[config.mk]
export PLATFORM = ihp-sg13g2
export DESIGN_NAME = srl_delay_line
export DESIGN_NICKNAME = d
export VERILOG_FILES = /design/src/rtl/srl_delay_line_pkg.sv /design/src/rtl/srl_bit_chain.sv /design/src/rtl/srl_delay_line.sv
export SDC_FILE = /design/constraint.sdc
export NUM_CORES = 1
export LEC_CHECK = 0
export BUFFER_PORTS_ARGS = -buffer_cell sg13g2_buf_2
export CAP_MARGIN = 40
export CELL_PAD_IN_SITES_DETAIL_PLACEMENT = 2
export CELL_PAD_IN_SITES_GLOBAL_PLACEMENT = 2
export CORE_MARGIN = 22
export CORE_UTILIZATION = 25
export DETAILED_ROUTE_END_ITERATION = 8
export PLACE_DENSITY_LB_ADDON = 0.1
export SETUP_SLACK_MARGIN = 0.4
export SYNTH_ARGS = -nofsm -noshare
export SYNTH_HDL_FRONTEND = slang
export SYNTH_HIERARCHICAL = 1
export SYNTH_SLANG_ARGS = --single-unit
[constraint.sdc]
create_clock -name clk -period 4.9 [get_ports clk]
set_clock_uncertainty 0.15 [all_clocks]
set_input_delay 0.49 -clock clk [delete_from_list [all_inputs] [get_ports clk]]
set_output_delay 0.49 -clock clk [all_outputs]
set_load 0.01 [all_outputs]
[src/rtl/srl_delay_line_pkg.sv]
// srl_delay_line_pkg: shared data width, SRL primitive length and clog2 helper
`ifndef DATA_WIDTH
`define DATA_WIDTH 8
`endif

package srl_delay_line_pkg;
    localparam int SRL_LEN = 32;

    function automatic int clog2(input int n);
        int r;
        r = 0;
        while ((1 << r) < n) r++;
        return r;
    endfunction
endpackage

[src/rtl/srl_bit_chain.sv]
// srl_bit_chain: one bit column of cascaded 32-deep shift segments with a read tap
module srl_bit_chain import srl_delay_line_pkg::*; #(
    parameter int DEPTH = 64,
    parameter int AW    = 6
) (
    input  logic          clk,
    input  logic          en,
    input  logic          d,
    input  logic [AW-1:0] a,
    output logic          q
);
    localparam int NSEG = DEPTH / SRL_LEN;

    logic [DEPTH-1:0] w_all;
    logic [NSEG-1:0]  w_cin;

    assign w_cin[0] = d;

    for (genvar g = 0; g < NSEG; g++) begin : g_seg
        logic [SRL_LEN-1:0] r_seg;
        // Q31 of the previous segment feeds this segment's D input
        if (g > 0) begin : g_casc
            assign w_cin[g] = w_all[g*SRL_LEN-1];
        end
        always_ff @(posedge clk) begin
            if (en) r_seg <= {r_seg[SRL_LEN-2:0], w_cin[g]};
        end
        assign w_all[g*SRL_LEN +: SRL_LEN] = r_seg;
    end

    assign q = w_all[a];
endmodule

[src/rtl/srl_delay_line.sv]
// srl_delay_line: programmable-delay sample line; SRL storage is unreset and masked by fill
module srl_delay_line import srl_delay_line_pkg::*; #(
    parameter int WIDTH      = 2*`DATA_WIDTH,
    parameter int MAX_DEPTH  = 64,
    parameter int DEF_DLY_M1 = MAX_DEPTH-1,
    localparam int AW        = clog2(MAX_DEPTH)
) (
    input  logic             clk,
    input  logic             rst_n,
    input  logic             ce,
    input  logic [AW-1:0]    dly_m1,
    input  logic             dly_ld,
    input  logic             din_valid,
    input  logic [WIDTH-1:0] din,
    output logic             dout_valid,
    output logic [WIDTH-1:0] dout
);
    logic             w_shift;
    logic             w_ready;
    logic [WIDTH-1:0] w_tap;
    logic [AW:0]      r_fill;
    logic [AW-1:0]    r_dly;
    logic [WIDTH-1:0] r_dout;
    logic             r_dout_valid;

    assign w_shift = rst_n && ce && din_valid;
    assign w_ready = r_fill >= ({1'b0, r_dly} + 1'b1);

    for (genvar b = 0; b < WIDTH; b++) begin : g_bit
        srl_bit_chain #(.DEPTH(MAX_DEPTH), .AW(AW)) u_chain (
            .clk (clk),
            .en  (w_shift),
            .d   (din[b]),
            .a   (r_dly),
            .q   (w_tap[b])
        );
    end

    always_ff @(posedge clk) begin
        if (!rst_n) begin
            r_fill       <= '0;
            r_dly        <= AW'(DEF_DLY_M1);
            r_dout       <= '0;
            r_dout_valid <= 1'b0;
        end else begin
            // a load restarts the fill count, so pre-load data can never be flagged valid
            r_dout_valid <= w_shift && w_ready && !dly_ld;
            if (w_shift) r_dout <= w_tap;
            if (ce && dly_ld) begin
                r_dly  <= dly_m1;
                r_fill <= {AW'(0), w_shift};
            end else if (w_shift && r_fill != (AW+1)'(MAX_DEPTH)) begin
                r_fill <= r_fill + 1'b1;
            end
        end
    end

    assign dout       = r_dout;
    assign dout_valid = r_dout_valid;
endmodule
## Word-level counts from Yosys, hierarchy flattened

Index checks and enable logic that the tools add are counted.

| word-level totals | value |
|---|---|
| register bits | 1054 |
| input bits | 27 |
| output and inout bits | 17 |
| logic and storage cells | 86 |

| cells by class | value |
|---|---|
| $add $sub $neg | 2 |
| $lt $le $gt $ge | 2 |
| eq/ne operators | 1 |
| mux-type cells | 34 |
| bitwise gates (word level) | 1 |
| reductions and logical operators | 9 |

Operators with widths:

| kind | count |
|---|---|
| 1-bit binary-select mux with 6-bit select | 16 |
| 1-bit 2-to-1 mux | 18 |
| 6-bit by 1-bit adder with 7-bit output, second input constant | 1 |
| 7-bit by 1-bit adder with 7-bit output, second input constant | 1 |
| 7-bit greater-or-equal comparator | 1 |
| 6-bit by 7-bit less-than comparator with 1-bit output, second input constant | 1 |
| 7-bit inequality test, second input constant | 1 |
| 1-bit logical AND | 6 |
| 2-bit nonzero test | 1 |
| 2-bit OR reduction | 1 |
| 1-bit zero test | 1 |
| 1-bit NOT | 1 |

## Longest topological paths before layout

Gate-level depths: netlist of the first run.

| depth | value |
|---|---|
| depth after elaboration | 5 |
| gate-level depth with buffers | 8 |
| depth with buffers taken out | 8 |

## Hierarchy

The synthesis of the first run kept the hierarchy.

Modules (own cells, without submodules):

| module | instances | cells an instance | area each (sq um) | seq. area each (sq um) |
|---|---|---|---|---|
| srl_bit_chain | 16 | 179 | 5379.6 | 3135.3 |
| srl_delay_line | 1 | 171 | 2670.7 | 1469.7 |

## Worst setup path after synthesis of the first run

No wires, ideal clock.

| timing path | value |
|---|---|
| kind | register -> register |
| from | reg r_dly[0] |
| to | reg r_dout_valid (netlist: dout_valid) |
| library setup time | 0.117 ns |
| arrival time | 2.652 ns |
| required time | 4.633 ns |
| path slack | 1.981 ns |
| cell stages (with the launch flop) | 7 |
| path buffers | 0 |
| clock period less this slack | 2.919 ns |
| path through | dfrbpq_1 nand4_1 o21ai_1 a22oi_1 nor4_1 a21oi_1 and2_1 |

| between the ends | value |
|---|---|
| longest elaborated chain between the ends | 4 |

RTL lines:

| item | line | source |
|---|---|---|
| start, declared | srl_delay_line.sv:22 | `logic [AW-1:0] r_dly;` |
| start signal, assigned | srl_delay_line.sv:42 | `r_dly <= AW'(DEF_DLY_M1);` |
| start signal, assigned | srl_delay_line.sv:50 | `r_dly <= dly_m1;` |
| 6-bit by 1-bit adder with 7-bit output | srl_delay_line.sv:27 | `assign w_ready = r_fill >= ({1'b0, r_dly} + 1'b1);` |
| 7-bit greater-or-equal comparator | srl_delay_line.sv:27 |  |
| 1-bit logical AND (2 in a row) | srl_delay_line.sv:47 | `r_dout_valid <= w_shift && w_ready && !dly_ld;` |
| end signal, assigned | srl_delay_line.sv:47 |  |
| end, declared | srl_delay_line.sv:24 | `logic r_dout_valid;` |

No other way between the ends.
A chain may end at the register's enable or synchronous reset.

## Worst setup path in the final report of the first run

| timing path | value |
|---|---|
| from | reg r_dly[2] |
| to | reg r_dout[1] (netlist: dout[1]) |

| between the ends | value |
|---|---|
| longest elaborated chain between the ends | 2 |

RTL lines:

| item | line | source |
|---|---|---|
| 1-bit binary-select mux with 6-bit select | srl_bit_chain.sv:31 | `assign q = w_all[a];` |
| 1-bit 2-to-1 mux (not written as such) | srl_bit_chain.sv:31 |  |
| net w_tap[1] | srl_delay_line.sv:20 | `logic [WIDTH-1:0] w_tap;` |
| end signal, assigned | srl_delay_line.sv:48 | `if (w_shift) r_dout <= w_tap;` |
| end, declared | srl_delay_line.sv:23 | `logic [WIDTH-1:0] r_dout;` |

The timed path passes the listed nets, and every way through them passes these cells. The select of a mux whose other input is x is not followed.

==> flow_summary_export.csv, run 1 <==
group,metric,value,unit
timing,worst_pin_slew,0.516,ns
clocking,cts_tree,"done",
placement,portBuffers,43,
timing,fmax,396,MHz
timing,finalHoldViolCount,0,
cells_and_area,drive_gt1_share,5.60,%
worst_hold_path,hold-path-cell-count,2,
worst_setup_path,r2r_end,"dout[1]$_SDFFE_PN0P_",
worst_setup_path,startpoint_type,"flip-flop",
clocking,h-tree-depth,5,
placement,dp_hpwl,108,mm
placement,gp_congestion,0.458,
synthesis,ys_seq_elements,1054,
clocking,clk_pin_slew,0.02,ns
global_route,grt_overflow_total,0,
detailed_routing,num_vias,25800,
synthesis,synth_ff_type,"dfrbpq_1",
timing,finalCritPeriodShare,51.6,%
power,power_density,214,mW/mm²
cells_and_area,finish.utilization,29.5,%
global_route,use_metal4,0,%
clocking,clockBufferDepth,4,
synthesis,post_synth.cell_area_avg,29.2,µm²
global_route,top_usage_layer,"Metal2",
cells_and_area,fillers,23200,
clocking,clock_sinks,1054,
clocking,root_buffer,"buf_16",
global_route,use_metal2,11.3,%
floorplanning,die_h,640,µm
timing,final_max_slew_viol_count,0,
synthesis,synthCells,3035,
detailed_routing,first_pass_iters,4,
timing,slew_headroom,79.4,%
worst_setup_path,endpoint,"dout[1]$_SDFFE_PN0P_",
worst_setup_path,end_kind,"flip-flop",
floorplanning,std_cell_rows,157,
worst_hold_path,hp-class,"flip-flop to flip-flop",
clocking,cts_buffers,181,
floorplanning,tapcell.inserted,0,
timing,finalSetupViolations,0,
cells_and_area,syn_to_final_growth,17.3,%
floorplanning,core_area,0.354,mm²
timing,period_needed,2.53,ns
worst_setup_path,reg2reg_depth,9,
status,violations,"fanout limit",
cells_and_area,nets,4456,
detailed_routing,viasPerCell,5.81,
status,status,"finished, violations left",
worst_setup_path,setup.worst_path.class,"flip-flop to flip-flop",
run,cap_viol_max_count,0,
detailed_routing,avgRoutedWirePerCell,34.0,µm
global_route,grt_pass1_wl,232,mm
detailed_routing,wl,151,mm
floorplanning,die_area,0.409,mm²
timing,tns,0,ns
global_route,grt_antenna_before_repair,0,
global_route,grt_pass1_vias,30400,
timing,drv_fanout,1,
synthesis,synth_seq_area_share,58.2,%
worst_setup_path,crit_arrival,2.68,ns
synthesis,synth_cell_types,30,
synthesis,syn-cell-area,0.0887,mm²
floorplanning,start_util,25.1,%
floorplanning,io_pins,44,
worst_setup_path,worstSetupStartpoint,"r_dly[2]$_SDFFE_PN1P_",
detailed_routing,ant_nets,0,
power,p_leak,16100,nW
global_route,grt_max_degree,17,
worst_setup_path,regToRegStartpoint,"r_dly[2]$_SDFFE_PN1P_",
clocking,cts_setup_buffers,0,
worst_setup_path,cp_max_fo,8,
detailed_routing,drc_errors,0,
global_route,use_metal3,8.17,%
worst_setup_path,r2r_slack,2.37,ns
detailed_routing,drt_iter0_markers,690,
synthesis,synth_warnings,19,
worst_setup_path,required,5.05,ns
power,total_power,22.2,mW
timing,timing.hold.ws,0.146,ns
floorplanning,fp.dieW,640,µm
cells_and_area,n_antenna_cell,0,
global_route,track_usage,4.79,%
power,peakVddDrop,2.84,mV
timing,rsz0062_at_grt,"false",
clocking,clk_latency,0.43,ns
-- synth_stat cells, drive strengths merged, types with 2 or more instances --
library cell / instances / area, µm²
a221oi: 65 / 943
and2: 35 / 318
nor4: 3 / 32.7
o21ai: 23 / 209
nand4: 2 / 21.8
or2: 2 / 18.1
nor2: 43 / 312
nand3: 25 / 227
a21o: 16 / 203
buf: 216 / 3690
nor2b: 67 / 608
mux4: 272 / 10400
dfrbpq: 1054 / 51600
xnor2: 4 / 58.1
a21oi: 23 / 209
nand2: 17 / 127
mux2: 1024 / 18600
xor2: 3 / 43.5
a22oi: 51 / 553
tiehi: 17 / 123
nand2b: 17 / 154
inv: 54 / 296
-- sequential cells by signal, indices dropped and copies added (netlist names) --
register,flops
g_bit.u_chain/g_seg.r_seg,1024
dout,16
r_fill,7
r_dly,6
dout_valid,1
-- power breakdown --
part	total, mW	internal (mW)	switching [mW]
clock	8.32	5.50	2.81
combinational	1.30	0.803	0.494
sequential	12.6	12.4	0.252
-- worst max-delay path, stage by stage (launching register included) --
cell and delay, ns:
dfrbpq_1 0.29, buf_1 0.29, buf_1 0.42, buf_1 0.43
mux4_1 0.33, a221oi_1 0.17, a221oi_1 0.11, a21o_1 0.12
inv_1 0.03, o21ai_1 0.06
-- kinds of logic after synthesis --
logic type / synth area share, %
muxes: 32.6
DFF: 58.2
buffers and inverters: 4.49
other: 0.139
and+or+nand+nor: 2.07
AOI/OAI and AO/OA: 2.39
xor gates and xnor gates: 0.114
-- layout by cell type, fill, tap and decap left out, drive strengths merged --
cell type,instances
dfrbpq,1054
tiehi,1054
mux2,1024
buf,556
mux4,272
nor2b,67
a221oi,65
inv,55
a22oi,51
nor2,43
and2,35
nand3,25
o21ai,23
a21oi,23
dlygate4sd3,19
nand2b,17
nand2,17
a21o,16
xnor2,4
xor2,3
nor4,3
nand4,2
or2,2
and3,1
nor3,1
-- final cells by class --
cell class | instances | area (µm²) | area share (%)
clock inverter | 1 | 7.26 | 0.00697
inverter | 54 | 296 | 0.284
multi-input combinational | 1694 | 33000 | 31.7
clock buffer | 185 | 8390 | 8.06
timing repair buffer | 390 | 3130 | 3.01
tie | 1054 | 7650 | 7.35
sequential | 1054 | 51600 | 49.6
-- metal layers --
layer	share of wire [%]	routed length (µm)
Metal2	54	80800
Metal3	46	69600
Metal4	0.30	459
Metal5	0	0
-- worst min path at each step --
| stage | start | to | slack (ns) |
|---|---|---|---|
| after floorplan | dout[0]$_SDFFE_PN0P_ | dout[0]$_SDFFE_PN0P_ | 0.14 |
| after global placement | dout[15]$_SDFFE_PN0P_ | dout[15]$_SDFFE_PN0P_ | 0.14 |
| after detailed placement | dout[15]$_SDFFE_PN0P_ | dout[15]$_SDFFE_PN0P_ | 0.15 |
| after CTS | rst_n | dout[9]$_SDFFE_PN0P_ | 0.01 |
| after global routing | dly_m1[0] | r_dly[0]$_SDFFE_PN1P_ | 0.004 |
| final | dout[15]$_SDFFE_PN0P_ | dout[15]$_SDFFE_PN0P_ | 0.15 |
-- stage by stage --
stage / cells / instance area [µm²] / setup slack, ns
after floorplan: 4072 / 96300 / 1.98
after global placement: 4227 / 95400 / 2.16
after detailed placement: 4227 / 95400 / 2.20
after CTS: 4431 / 104000 / 2.23
after global routing: 4432 / 104000 / 2.10
final: 4432 / 104000 / 2.37
-- timing repair --
action,4_1_cts,5_1_grt
hold endpoints to repair,18,3
resized for setup,0,0
setup endpoints to repair,0,0
hold buffers,18,1
(Power assumes the default switching activity.)
==> run 2: changes to the inputs <==
--- a/config.mk
+++ b/config.mk
@@ -5,6 +5,7 @@
 export SDC_FILE = /design/constraint.sdc
 export NUM_CORES = 1
 export LEC_CHECK = 0
+export ABC_AREA = 1
 export BUFFER_PORTS_ARGS = -buffer_cell sg13g2_buf_2
 export CAP_MARGIN = 40
 export CELL_PAD_IN_SITES_DETAIL_PLACEMENT = 2
==> constraint.sdc (replaced) <==
create_clock -name clk -period 2.3 [get_ports clk]
set_clock_uncertainty 0.15 [all_clocks]
set_input_delay 0.23 -clock clk [delete_from_list [all_inputs] [get_ports clk]]
set_output_delay 0.23 -clock clk [all_outputs]
set_load 0.01 [all_outputs]
==> run 2 against run 1 <==
  * The flow still finishes with violations (fanout limit)
  * Final cell count is 84% higher
  * Design area is 12% higher
  * Maximum frequency is 45% higher
  * Critical path depth is 5 higher
  * Utilization is 0.16 points higher
  * Critical path type unchanged
==> flow_summary_export.csv, run 2 <==
group,metric,value,unit
timing,finalSetupViolations,0,
detailed_routing,ant_nets,0,
clocking,clockBufferDepth,4,
status,violations,"fanout limit",
worst_setup_path,crit_arrival,1.89,ns
worst_setup_path,startpoint_type,"flip-flop",
detailed_routing,avgRoutedWirePerCell,25.0,µm
clocking,cts_tree,"done",
power,power_frac_comb,11.2,%
synthesis,synth_top_area_cell,"dfrbpq_1",
detailed_routing,num_vias,42400,
timing,tns,0,ns
floorplanning,fp.dieW,673,µm
global_route,track_usage,5.80,%
cells_and_area,nets,8159,
cells_and_area,finish.utilization,29.6,%
synthesis,synth_ff_type,"dfrbpq_1",
worst_setup_path,required,2.45,ns
power,total_power,55.1,mW
power,switching_share,20.7,%
power,peakVddDrop,29.1,mV
floorplanning,std_cell_rows,166,
clocking,clock_sinks,1054,
timing,timing.hold.ws,0.124,ns
synthesis,synthCells,6456,
floorplanning,core_area,0.395,mm²
clocking,root_buffer,"buf_16",
synthesis,ys_seq_elements,1054,
cells_and_area,n_antenna_cell,0,
synthesis,post_synth.cell_area_avg,15.3,µm²
clocking,cts_buffers,181,
placement,dp.cells,7912,
synthesis,yosysMostFrequentCell,"nand2_1",
synthesis,yosys-top-cells-count,"nand2_1, dfrbpq_1, o21ai_1",
power,sequentialPowerShare,56.4,%
power,intPower,43.7,mW
power,power.share.clock,32.4,%
worst_setup_path,end_kind,"flip-flop",
timing,worst_slack,0.559,ns
worst_hold_path,hp-class,"flip-flop to flip-flop",
worst_setup_path,cp_max_fo,8,
cells_and_area,final_common_cell,"nand2_1",
cells_and_area,top_register,"g_bit.u_chain/g_seg.r_seg",
global_route,grt_antenna_before_repair,0,
placement,dp_hpwl,155,mm
synthesis,syn-cell-area,0.0990,mm²
detailed_routing,viasPerCell,5.21,
cells_and_area,drive_gt1_share,9.77,%
clocking,h-tree-depth,5,
clocking,clk_pin_slew,0.03,ns
global_route,grt_pass1_vias,48300,
timing,finalCritPeriodShare,75.7,%
timing,finalHoldViolCount,0,
timing,rsz0062_at_grt,"true",
floorplanning,die_area,0.453,mm²
placement,dpl_cell_area,0.107,mm²
timing,slew_headroom,82.4,%
timing,fmax,574,MHz
power,power_density,472,mW/mm²
clocking,clk_latency,0.45,ns
synthesis,synth_cell_types,26,
power,p_switching,11.4,mW
placement,gp_congestion,0.456,
cells_and_area,syn_to_final_growth,18.1,%
cells_and_area,fin_cells,8135,
global_route,grt_overflow_total,0,
detailed_routing,drc_errors,0,
timing,final_max_slew_viol_count,0,
worst_setup_path,setup.worst_path.class,"flip-flop to flip-flop",
detailed_routing,first_pass_iters,4,
floorplanning,io_pins,44,
global_route,grt_max_degree,17,
synthesis,synth_seq_area_share,52.2,%
placement,portBuffers,43,
cells_and_area,largest_reg_flops,1024,
timing,worst_pin_slew,0.440,ns
timing,period_needed,1.74,ns
cells_and_area,final_cell_mix,"nand2_1, tiehi, dfrbpq_1",
synthesis,synth_area_leaders,"dfrbpq_1, nand2_1, o21ai_1, nand3_1, inv_1",
synthesis,yosysTopAreaCellShare,52.2,%
placement,place_ws,0.0861,ns
status,status,"finished, violations left",
synthesis,synth_warnings,19,
floorplanning,die_h,673,µm
cells_and_area,fin_area,0.117,mm²
global_route,grt_pass1_wl,323,mm
detailed_routing,drt_iter0_markers,1092,
run,cap_viol_max_count,0,
floorplanning,start_util,25.1,%
timing,drv_fanout,1,
detailed_routing,wl,203,mm
cells_and_area,fillers,28000,
power,p_leak,17700,nW
floorplanning,tapcell.inserted,0,
[run 2: logic make-up (layout without fill, tap and decap cells)]
family | Yosys count | after routing | share of synthesized area, %
AO/OA/AOI/OAI | 1289 | 1289 | 12.1
XOR/XNOR | 5 | 5 | 0.0733
buffers and inverters | 1266 | 1908 | 12.4
flip-flops | 1054 | 1054 | 52.2
multiplexers | 32 | 32 | 0.587
other | 17 | 1054 | 0.125
AND/OR/NAND/NOR | 2793 | 2793 | 22.6
[run 2: power by group through the flow]
stage,clock network (mW),registers [mW],logic [mW]
after detailed placement,0,31.4,6.22
after floorplan,0,30.8,4.82
final,17.9,31.1,6.17
after global placement,0,31.4,6.07
after global routing,19.1,31.5,7.25
after CTS,18.4,31.2,6.31
[run 2: timing repair]
item                                   CTS  global route
gates resized for setup                 19            96
setup endpoints to repair               17            16
hold buffers                            28             1
endpoints found under the hold margin   25             1
setup buffers                            5             3
pin swaps                                0            10
gates cloned                             0             0
[run 2: per-layer routing]
layer   vias up  global-route usage (%)  wire, µm
Metal4        0                       0       492
Metal1    23900                       -         -
Metal3       89                    9.57     89600
Metal2    18500                    14.0    113000
Metal5        -                       0         0
[run 2: critical path: stages (launching register included)]
cell,delay [ns]
dfrbpq_2,0.26
buf_8,0.13
buf_16,0.09
buf_2,0.11
buf_1,0.18
a21oi_1,0.11
o21ai_1,0.05
nand3_1,0.10
nand2_1,0.06
nand2_1,0.05
nand2_1,0.05
nand3_1,0.08
nand2_1,0.06
inv_1,0.04
o21ai_1,0.08
[run 2: worst paths after layout]
check | start | to | slack (ns) | depth (start not counted)
max | r_dly[2]$_SDFFE_PN1P_ | dout[0]$_SDFFE_PN0P_ | 0.56 | 14
min | g_bit[5].u_chain/g_seg[1].r_seg[4]$_DFFE_PP_ | g_bit[5].u_chain/g_seg[1].r_seg[5]$_DFFE_PP_ | 0.12 | 2
max reg2reg | r_dly[2]$_SDFFE_PN1P_ | dout[0]$_SDFFE_PN0P_ | 0.56 | 14
min reg2reg | g_bit[5].u_chain/g_seg[1].r_seg[4]$_DFFE_PP_ | g_bit[5].u_chain/g_seg[1].r_seg[5]$_DFFE_PP_ | 0.12 | 2
[run 2: final cells by class]
class / instances / area, µm² / share of cell area, %
inverter: 860 / 5220 / 4.47
sequential: 1054 / 51600 / 44.2
clock inverter: 1 / 7.26 / 0.00621
tie: 1054 / 7650 / 6.55
clock buffer: 185 / 8390 / 7.18
multi-input combinational: 4119 / 34900 / 29.9
timing repair buffer: 862 / 8970 / 7.68
==> run 3: changes to the inputs <==
==> constraint.sdc (replaced) <==
create_clock -name clk -period 1.7 [get_ports clk]
set_clock_uncertainty 0.15 [all_clocks]
set_input_delay 0.17 -clock clk [delete_from_list [all_inputs] [get_ports clk]]
set_output_delay 0.17 -clock clk [all_outputs]
set_load 0.01 [all_outputs]
==> run 3 against run 2 <==
  * The flow still finishes with violations (fanout limit)
  * Routed wire length grew 1.0%
  * Worst setup slack got worse by 0.42 ns
  * Register-to-register slack lost 0.42 ns
  * Utilization is 0.97 points higher
  * Hold slack lost 0.0023 ns
  * Sequential cell count unchanged
  * Final cell count is 0.89% higher
  * Global-route usage up 0.053 points
  * Maximum frequency increased by 12%
  * Clock-buffer cell count unchanged
  * Sequential share of layout area down 1.4 points
  * Via count grew 0.33%
  * Critical endpoint is now dout[2]$_SDFFE_PN0P_
  * Largest cell class unchanged
  * Largest power group unchanged
==> flow_summary_export.csv, run 3 (same netlist as run 2, synthesis figures left out) <==
group,metric,value,unit
status,status,"finished, violations left",
status,violations,"fanout limit",
detailed_routing,wl_metal4,404,µm
run,cap_viol_max_count,0,
detailed_routing,viasPerCell,5.19,
timing,finalCritPeriodShare,91.8,%
detailed_routing,wl_metal3,89.4,mm
global_route,grt_pass1_wl,325,mm
detailed_routing,drt-metal2-wl,116,mm
placement,dp.cells,7944,
worst_setup_path,r2r_end,"dout[2]$_SDFFE_PN0P_",
clocking,cts_tree,"done",
worst_setup_path,end_kind,"flip-flop",
floorplanning,die_h,673,µm
timing,fmax,641,MHz
floorplanning,core_area,0.395,mm²
placement,gp_congestion,0.455,
worst_setup_path,startpoint_type,"flip-flop",
worst_setup_path,r2r_slack,0.14,ns
placement,dp_hpwl,156,mm
timing,worst_pin_slew,0.452,ns
floorplanning,io_pins,44,
cells_and_area,n_antenna_cell,0,
global_route,grt_max_degree,17,
timing,finalSetupViolations,0,
cells_and_area,multiInputGateArea,0.0351,mm²
worst_setup_path,reg2reg_depth,15,
timing,period_needed,1.56,ns
detailed_routing,num_vias,42600,
worst_setup_path,required,1.86,ns
detailed_routing,wl,206,mm
clocking,clockBufferDepth,4,
placement,place_ws,-0.0939,ns
timing,tns,0,ns
cells_and_area,final_common_cell,"nand2_1",
cells_and_area,top_register,"g_bit.u_chain/g_seg.r_seg",
global_route,grt_pass1_vias,48400,
worst_setup_path,cp_max_fo,8,
timing,rsz0062_at_grt,"true",
cells_and_area,fillers,27900,
clocking,clk_pin_slew,0.03,ns
timing,drv_fanout,1,
clocking,clk_latency,0.45,ns
power,power_density,624,mW/mm²
clocking,root_buffer,"buf_16",
floorplanning,start_util,25.1,%
timing,worst_slack,0.139,ns
floorplanning,die_area,0.453,mm²
cells_and_area,final_cell_mix,"nand2_1, tiehi, dfrbpq_1",
detailed_routing,top_layer,"Metal5",
timing,timing.hold.ws,0.121,ns
detailed_routing,first_pass_iters,5,
worst_setup_path,setup.worst_path.class,"flip-flop to flip-flop",
floorplanning,std_cell_rows,166,
cells_and_area,seq_area,0.0517,mm²
worst_setup_path,crit_arrival,1.72,ns
cells_and_area,drive_gt1_share,11.8,%
timing,slew_headroom,82.0,%
detailed_routing,drc_errors,0,
timing,final_max_slew_viol_count,0,
floorplanning,tapcell.inserted,0,
clocking,h-tree-depth,5,
floorplanning,fp.dieW,673,µm
worst_setup_path,worstSetupStartpoint,"r_dly[2]$_SDFFE_PN1P_",
power,p_leak,17600,nW
clocking,cts_buffers,181,
detailed_routing,drt_iter0_markers,1145,
cells_and_area,syn_to_final_growth,21.9,%
global_route,grt_overflow_total,0,
detailed_routing,avgRoutedWirePerCell,25.1,µm
cells_and_area,fin_cells,8207,
placement,portBuffers,43,
worst_setup_path,slowest_delay,0.22,ns
global_route,track_usage,5.86,%
detailed_routing,ant_nets,0,
cells_and_area,largest_reg_flops,1024,
worst_hold_path,hp-class,"flip-flop to flip-flop",
global_route,grt_antenna_before_repair,1,
worst_setup_path,crit_chain,"buf_16 -> buf_16 -> inv_16 -> buf_8 -> buf_4 -> nand2_2 -> nand3_1 -> nand3_1 -> nand2_2 -> a21oi_2 -> nand2_1 -> nand3_1 -> nand2_2 -> inv_1 -> o21ai_1",
worst_setup_path,cp_slowest_cell,"dfrbpq_2",
timing,finalHoldViolCount,0,
worst_setup_path,endpoint,"dout[2]$_SDFFE_PN0P_",
clocking,clock_sinks,1054,
worst_setup_path,regToRegStartpoint,"r_dly[2]$_SDFFE_PN1P_",
power,peakVddDrop,37.2,mV
cells_and_area,nets,8231,
## run 3: changes by cell type in the layout (fill, tap and decap cells not counted), moves of 13 or more
cell           before   now
buf_4              49    62
nand2_2           148   183
buf_16            192   239
buf_1             479   421
buf_8              89   154
dlygate4sd3_1      29    43
nand2_1          1538  1503
## run 3: power breakdown
group	switching [mW]	total (mW)	internal (mW)
combinational	5.21	8.98	3.77
clock	8.27	24.1	15.8
sequential	2.09	42.1	40.0
## run 3: repair_timing
action,in CTS,in global routing
endpoints found under the setup margin,27,812
gates cloned,0,0
hold endpoints to repair,28,5
hold buffers,43,1
pin swaps,102,105
setup buffers,19,15
gates resized for setup,243,122
## run 3: worst min path at each step
stage                                                         startpoint                                             end  slack, ns  cells past startpoint
final                     g_bit[10].u_chain/g_seg[1].r_seg[14]$_DFFE_PP_  g_bit[10].u_chain/g_seg[1].r_seg[15]$_DFFE_PP_       0.12                      2
after global routing                                             din[13]   g_bit[13].u_chain/g_seg[0].r_seg[0]$_DFFE_PP_       0.02                      4
after CTS                                                      din_valid  g_bit[12].u_chain/g_seg[0].r_seg[16]$_DFFE_PP_     -0.003                      7
after detailed placement   g_bit[2].u_chain/g_seg[0].r_seg[17]$_DFFE_PP_   g_bit[2].u_chain/g_seg[0].r_seg[18]$_DFFE_PP_       0.12                      2
after global placement    g_bit[11].u_chain/g_seg[1].r_seg[11]$_DFFE_PP_  g_bit[11].u_chain/g_seg[1].r_seg[12]$_DFFE_PP_       0.12                      2
after floorplan            g_bit[0].u_chain/g_seg[0].r_seg[16]$_DFFE_PP_   g_bit[0].u_chain/g_seg[0].r_seg[17]$_DFFE_PP_       0.11                      2
## run 3: area by class of cell
class,instances,share of cell area [%]
tie,1054,6.34
clock inverter,1,0.00602
inverter,860,4.35
clock buffer,185,6.96
sequential,1054,42.8
multi-input combinational,4119,29.1
timing repair buffer,934,10.4
## run 3: worst max-delay path: cells and delay by family, from the launching register on
kind / cells / cell delay [ns]
AO/OA/AOI/OAI: 2 / 0.13
buffers and inverters: 6 / 0.45
flip-flops: 1 / 0.22
AND/OR/NAND/NOR: 7 / 0.48
## run 3: per-stage QoR
step / area (µm²) / power (mW) / utilization (%)
floorplan: 106000 / 48.2 / -
global placement: 108000 / 50.8 / 27.5
detailed placement: 108000 / 51.1 / 27.5
CTS: 120000 / 76.2 / 30.3
global route: 121000 / 79.0 / 30.6
finish: 121000 / 75.2 / 30.6
## run 3: metal layers
layer	GRT usage [%]	up-vias
Metal5	0	-
Metal2	14.3	18500
Metal3	9.55	73
Metal4	0.000902	2
Metal1	-	24000
